## src/rtl/inst_fetch.sv

```systemverilog
// Instruction-fetch stage: owns the PC, drives the combinational instruction
// memory port and loads the IF/ID pipeline register with the fetched
// instruction or a bubble. Also keeps a saturating count of accepted fetches.
module inst_fetch #(
    parameter logic [15:0] RESET_PC = 16'h0000,
    parameter logic [15:0] NOP_INST = 16'h0800
) (
    input  logic        clk,
    input  logic        rst,
    input  logic        stall,
    input  logic        branch_en,
    input  logic [15:0] branch_target,
    input  logic        mem_busy,
    output logic [15:0] mem_pc,
    input  logic [15:0] mem_inst,
    output logic [15:0] if_id_pc,
    output logic [15:0] if_id_inst,
    output logic        if_id_valid,
    output logic [15:0] fetch_cnt
);

    localparam int unsigned PC_W   = 16;
    localparam int unsigned INST_W = 16;
    localparam int unsigned CNT_W  = 16;

    localparam logic [CNT_W-1:0] CNT_MAX = {CNT_W{1'b1}};

    logic [PC_W-1:0]   pc_q,       pc_d;
    logic [PC_W-1:0]   id_pc_q,    id_pc_d;
    logic [INST_W-1:0] id_inst_q,  id_inst_d;
    logic              id_valid_q, id_valid_d;
    logic [CNT_W-1:0]  cnt_q,      cnt_d;

    // Next-state selection; branch beats stall, stall beats busy.
    always_comb begin
        pc_d       = pc_q;
        id_pc_d    = id_pc_q;
        id_inst_d  = id_inst_q;
        id_valid_d = id_valid_q;
        cnt_d      = cnt_q;

        if (branch_en) begin
            // Wrong-path instruction at the old PC is dropped uncounted.
            pc_d       = branch_target;
            id_pc_d    = '0;
            id_inst_d  = NOP_INST;
            id_valid_d = 1'b0;
        end else if (stall) begin
            // Everything holds.
        end else if (mem_busy) begin
            id_pc_d    = '0;
            id_inst_d  = NOP_INST;
            id_valid_d = 1'b0;
        end else begin
            pc_d       = PC_W'(pc_q + PC_W'(1));
            id_pc_d    = PC_W'(pc_q + PC_W'(1));
            id_inst_d  = mem_inst;
            id_valid_d = 1'b1;
            if (cnt_q != CNT_MAX) begin
                cnt_d = CNT_W'(cnt_q + CNT_W'(1));
            end
        end
    end

    // State registers with synchronous reset.
    always_ff @(posedge clk) begin
        if (rst) begin
            pc_q       <= RESET_PC;
            id_pc_q    <= '0;
            id_inst_q  <= NOP_INST;
            id_valid_q <= 1'b0;
            cnt_q      <= '0;
        end else begin
            pc_q       <= pc_d;
            id_pc_q    <= id_pc_d;
            id_inst_q  <= id_inst_d;
            id_valid_q <= id_valid_d;
            cnt_q      <= cnt_d;
        end
    end

    assign mem_pc      = pc_q;
    assign if_id_pc    = id_pc_q;
    assign if_id_inst  = id_inst_q;
    assign if_id_valid = id_valid_q;
    assign fetch_cnt   = cnt_q;

endmodule

```

## config.mk

```make
export PLATFORM = ihp-sg13g2
export DESIGN_NAME = inst_fetch
export DESIGN_NICKNAME = d
export VERILOG_FILES = /design/src/rtl/inst_fetch.sv
export SDC_FILE = /design/constraint.sdc
export NUM_CORES = 1
export LEC_CHECK = 0
export BUFFER_PORTS_ARGS = -buffer_cell sg13g2_buf_2
export CORE_MARGIN = 30
export CORE_UTILIZATION = 53
export DETAILED_ROUTE_END_ITERATION = 12
export PLACE_DENSITY = 0.84
export REMOVE_ABC_BUFFERS = 1
export SETUP_SLACK_MARGIN = 0.3
export SYNTH_ARGS = -nofsm -noshare
export SYNTH_HDL_FRONTEND = slang
export SYNTH_SLANG_ARGS = --single-unit
```

## constraint.sdc

```tcl
create_clock -name clk -period 1.44 [get_ports clk]
set_input_delay 0.144 -clock clk [delete_from_list [all_inputs] [get_ports clk]]
set_output_delay 0.144 -clock clk [all_outputs]
set_load 0.01 [all_outputs]
```

# == Yosys cells after proc, flatten, opt, wreduce, memory -nomap -nowiden ==
# Cells that the tools add are included.
# word_totals
regBits,65
latch_bits,0
ram_bits,0
romBits,0
inputBits,37
output_inout_bits,65
wordCells,22
memories,0
# classes
n_addsub,2
mul,0
div_mod_pow,0
magnitude_cmp,0
n_eq_ne,3
n_shift,0
mux,6
n_bitwise,3
n_reduce_logical,3
# ops
op,n
16-bit two-way mux,5
"16-bit by 1-bit adder with 16-bit output, second input constant",2
"16-bit != test, second input constant",1
4-bit AND reduction,1
1-bit NOT,3
"2-bit by 1-bit != test with 1-bit output, second input constant",1
"2-bit != test, second input constant",1
2-bit AND reduction,1
2-bit OR reduction,1
1-bit two-way mux,1

# == Longest topological paths before layout ==
# logic_depth
word_depth,4
ltp_mapped,7

# == Worst setup path before layout ==
# Ideal clock, no wire load.
# synth_timing
path_kind,flip-flop to flip-flop
from,register cnt_q[6] (netlist: fetch_cnt[6])
to,register cnt_q[12] (netlist: fetch_cnt[12])
setup_time_ps,122
arrival_ps,1075
path_slack_ps,243
stages_incl_launch_ff,5
path_buffers,0
cell_sequence,dfrbpq_1 nand4_1 or2_2 nor4_1 mux2_1
# synth_between
elab_chain_cells,2
elab_cells_between_ends,3
classes_between,1 x add/sub; 1 x eq/ne; 1 x reduce/logical
# synth_rtl
item,line_no,text
from (decl),32,"logic [CNT_W-1:0] cnt_q, cnt_d;"
from (signal assigned),78,cnt_q <= cnt_d;
branches (longest 2 deep; another with 16-bit by 1-bit adder with 16-bit output),-,
# Several ways; the timed one is not identified.
# A chain may end at the register's enable or synchronous reset.

# == Final worst setup path ==
# layout_timing
from,register cnt_q[6] (netlist: fetch_cnt[6])
to,register cnt_q[6] (netlist: fetch_cnt[6])
# Same word-level chain as after synthesis.

==> flow_summary.rst <==
.. list-table::
   :header-rows: 1

   * - Metric
     - Value
   * - Outcome
     - finished, violations left
   * - Failing checks
     - fanout limit
   * - Cell with the largest stage delay on the worst path
     - nor4_2
   * - Final-layout worst hold slack
     - 0.0111 ns
   * - Overall die area
     - 27800 um^2
   * - Number of warnings reported in the yosys synthesis log
     - 1
   * - Startpoint class of the critical path
     - register
   * - Core Rows
     - 28
   * - Placer Congestion
     - 0.579
   * - Synth cell count leaders
     - 65 x dfrbpq_1, 31 x inv_1, 25 x a21oi_1, 25 x nor2_1, 24 x a22oi_1
   * - Detailed-placement wirelength estimate
     - 11600 um
   * - Number of global-route vias before repair
     - 3235
   * - Latest clock arrival within the worst-skew pair
     - 0.33 ns
   * - I/O pins
     - 102
   * - Crit path DAT
     - 1.36 ns
   * - Area share of the leading cell type in the synthesized netlist
     - 0.527
   * - Family with the most delay on the worst path
     - simple AND/OR/NAND/NOR gates
   * - Mapped cell area
     - 6050 um^2
   * - Tap cell count
     - 0
   * - Reg power frac
     - 0.598
   * - Post-synth top flop
     - dfrbpq_1
   * - Cell area power density
     - 488 nW/um^2
   * - Post-placement setup slack
     - 0.187 ns
   * - Max Root-Sink Buffers
     - 2
   * - Fraction of layout instances using a drive strength above 1
     - 0.292
   * - Post-Syn Instances
     - 363
   * - Min Tclk post-route
     - 1.15 ns
   * - CTS Root Cell
     - buf_4
   * - Type of the tightest min-delay check
     - primary input to register
   * - Number of max-fanout violations in the final report
     - 1
   * - Number of antenna violations at the first check in global routing
     - 0
   * - Startpoint-to-endpoint class of the critical path
     - register to register
   * - TritonCTS buffer count
     - 17
   * - Final Slew Violations
     - 0
   * - H-tree depth reported by CTS
     - 4
   * - Number of remaining DRC errors
     - 0
   * - IR drop worst, VDD
     - 6.47 mV
   * - Top-count cell post-synth
     - dfrbpq_1
   * - Reg-to-reg slack, setup
     - 0.29 ns
   * - Cell type contributing the most total cell area after synthesis
     - dfrbpq_1
   * - Cell Int Power
     - 3.48 mW
   * - Synth Register Bits
     - 65
   * - Required arrival time at the worst endpoint
     - 1.65 ns
   * - Max layer used
     - Metal4
   * - Post-route non-filler standard cell count
     - 614
   * - Routed wire length per instance
     - 26.7 um
   * - Final Instance Area
     - 8670 um^2
   * - Power consumption
     - 4.23 mW
   * - Area growth, synth to finish
     - 43.4%
   * - 1st-pass router iterations
     - 7
   * - Routed WL
     - 16400 um
   * - Sw frac
     - 0.177
   * - Wire length of the first global-routing pass
     - 22900 um
   * - Max incr delay on CP
     - 0.22 ns
   * - Clock share of power
     - 0.338
   * - Clock Sinks
     - 65
   * - Metal3 wire length
     - 7210 um
   * - Final setup TNS
     - 0 ns
   * - Clock tree from TritonCTS
     - done
   * - Final-report hold violation count
     - 0
   * - Buf+Inv Stages, Crit Path
     - 2
   * - Metal2 Wirelength
     - 8270 um
   * - Worst path cell trace
     - nand4_1 -> buf_2 -> nor4_2 -> buf_8 -> nor3_2 -> mux2_1
   * - Initial DRC count
     - 345
   * - Relative slew margins
     - 0.865
   * - Count of different cell masters after synthesis
     - 32
   * - Endpoint class of the critical path
     - register
   * - Routed vias/inst
     - 5.75
   * - Maximum number of pins on one net before global-route repair
     - 17
   * - Syn Area/Cell
     - 16.7 um^2
   * - Placed cells
     - 540
   * - Chip Width
     - 167 um
   * - Clock transition at path regs
     - 0.03 ns
   * - Initial Util
     - 0.536
   * - Aggregate global routing overflow
     - 0
   * - Setup-failing EPs final
     - 0
   * - Net total in the final layout
     - 638
   * - Switching Power
     - 0.748 mW
   * - Overall track demand over capacity in global routing
     - 0.0725
   * - Cell Area, Placed
     - 7510 um^2
   * - Worst setup skew after layout
     - 0.00324 ns
   * - Metal4 layer wire length in the routed design
     - 950 um
   * - Leakage
     - 218 nW
   * - Port bufs
     - 101
   * - Fraction of the cycle the final worst path needs
     - 0.801
   * - ANT cells
     - 0
   * - Vertical die dimension
     - 167 um
   * - Peak clock frequency supported by timing
     - 867 MHz
   * - Highest net fanout along the worst path
     - 8
   * - Worst setup margin
     - 0.287 ns
   * - Largest cells by area after synthesis
     - dfrbpq_1 53%, a22oi_1 4.3%, xnor2_1 3.8%
   * - Floorplan core area
     - 11300 um^2
   * - Slew at the pin with the worst max-slew slack
     - 0.339 ns
   * - Fraction of the yosys area taken by sequential cells
     - 0.527
   * - Combinational cell fraction of total power
     - 0.064
   * - Max-capacitance violation count
     - 0
   * - Setup repair after global routing missed its margin
     - yes
   * - Core utilization of the finished layout
     - 0.769
   * - Number of nets with antenna violations after routing
     - 0
   * - Via count
     - 3529
-- sequential cells by signal, summed over array words and instances (netlist names) --
signal,cells
fetch_cnt,16
if_id_inst,16
if_id_pc,16
if_id_valid,1
mem_pc,16
-- final cells by class --
class | instances | area, um^2
clock buffer | 17 | 392
multi-input combinational | 243 | 2730
tie | 65 | 472
fill | 485 | 2610
clock inverter | 15 | 81.6
inverter | 31 | 169
timing repair buffer | 178 | 1610
sequential | 65 | 3210
-- layout by cell type, fill, tap and decap left out, types with 4 or more instances in the layout --
master,synthesis,layout
a21o_1,4,4
a21oi_1,25,21
a21oi_2,0,4
a22oi_1,24,24
and2_1,6,6
and3_1,5,5
buf_1,18,53
buf_2,4,113
buf_8,0,17
dfrbpq_1,65,50
dfrbpq_2,0,15
dlygate4sd3_1,0,10
inv_1,31,46
mux2_1,10,10
nand2_1,21,20
nand3_1,12,12
nand4_1,9,9
nor2_1,25,24
nor2b_1,10,10
nor3_1,20,12
nor3_2,1,9
nor4_2,2,15
o21ai_1,20,20
or2_1,5,5
tiehi,1,65
xnor2_1,16,16
-- worst min-delay path, stage by stage --
cell and delay [ns]:
buf_2 0.06, o21ai_1 0.07, a21oi_1 0.03
-- final timing paths --
path	from	depth (start not counted)	end
hold / removal	branch_target[6]	3	mem_pc[6]
setup / recovery	fetch_cnt[6]	6	fetch_cnt[6]
setup reg to reg	fetch_cnt[6]	6	fetch_cnt[6]
hold reg to reg	if_id_pc[0]	2	if_id_pc[0]
-- logic make-up after synthesis --
logic type	synth area share
xor gates and xnor gates	0.0408
muxes	0.0300
DFF	0.527
AOI/OAI and AO/OA	0.119
and+or+nand+nor	0.224
buffers and inverters	0.0579
other	0.00120
-- metal layers --
layer | vias to the layer above | global-route usage
Metal3 | 159 | 0.115
Metal5 | - | 0
Metal1 | 1745 | -
Metal2 | 1625 | 0.179
Metal4 | 0 | 0.00254
-- power groups by stage --
stage | sequential, mW | combinational, mW | clock (mW)
6_report | 2.53 | 0.269 | 1.43
5_1_grt | 2.53 | 0.295 | 1.53
4_1_cts | 2.53 | 0.247 | 1.45
3_5_place_dp | 2.55 | 0.230 | 0
3_3_place_gp | 2.55 | 0.224 | 0
2_1_floorplan | 2.55 | 0.0912 | 0
-- timing repair --
| action | CTS | global route |
|---|---|---|
| endpoints found under the hold margin | 9 | 1 |
| hold buffers | 9 | 1 |
| setup buffers | 12 | 20 |
| pin swaps | 5 | 17 |
| endpoints found under the setup margin | 31 | 36 |
| gates resized for setup | 10 | 43 |
Power figures use the tool's default switching activity.
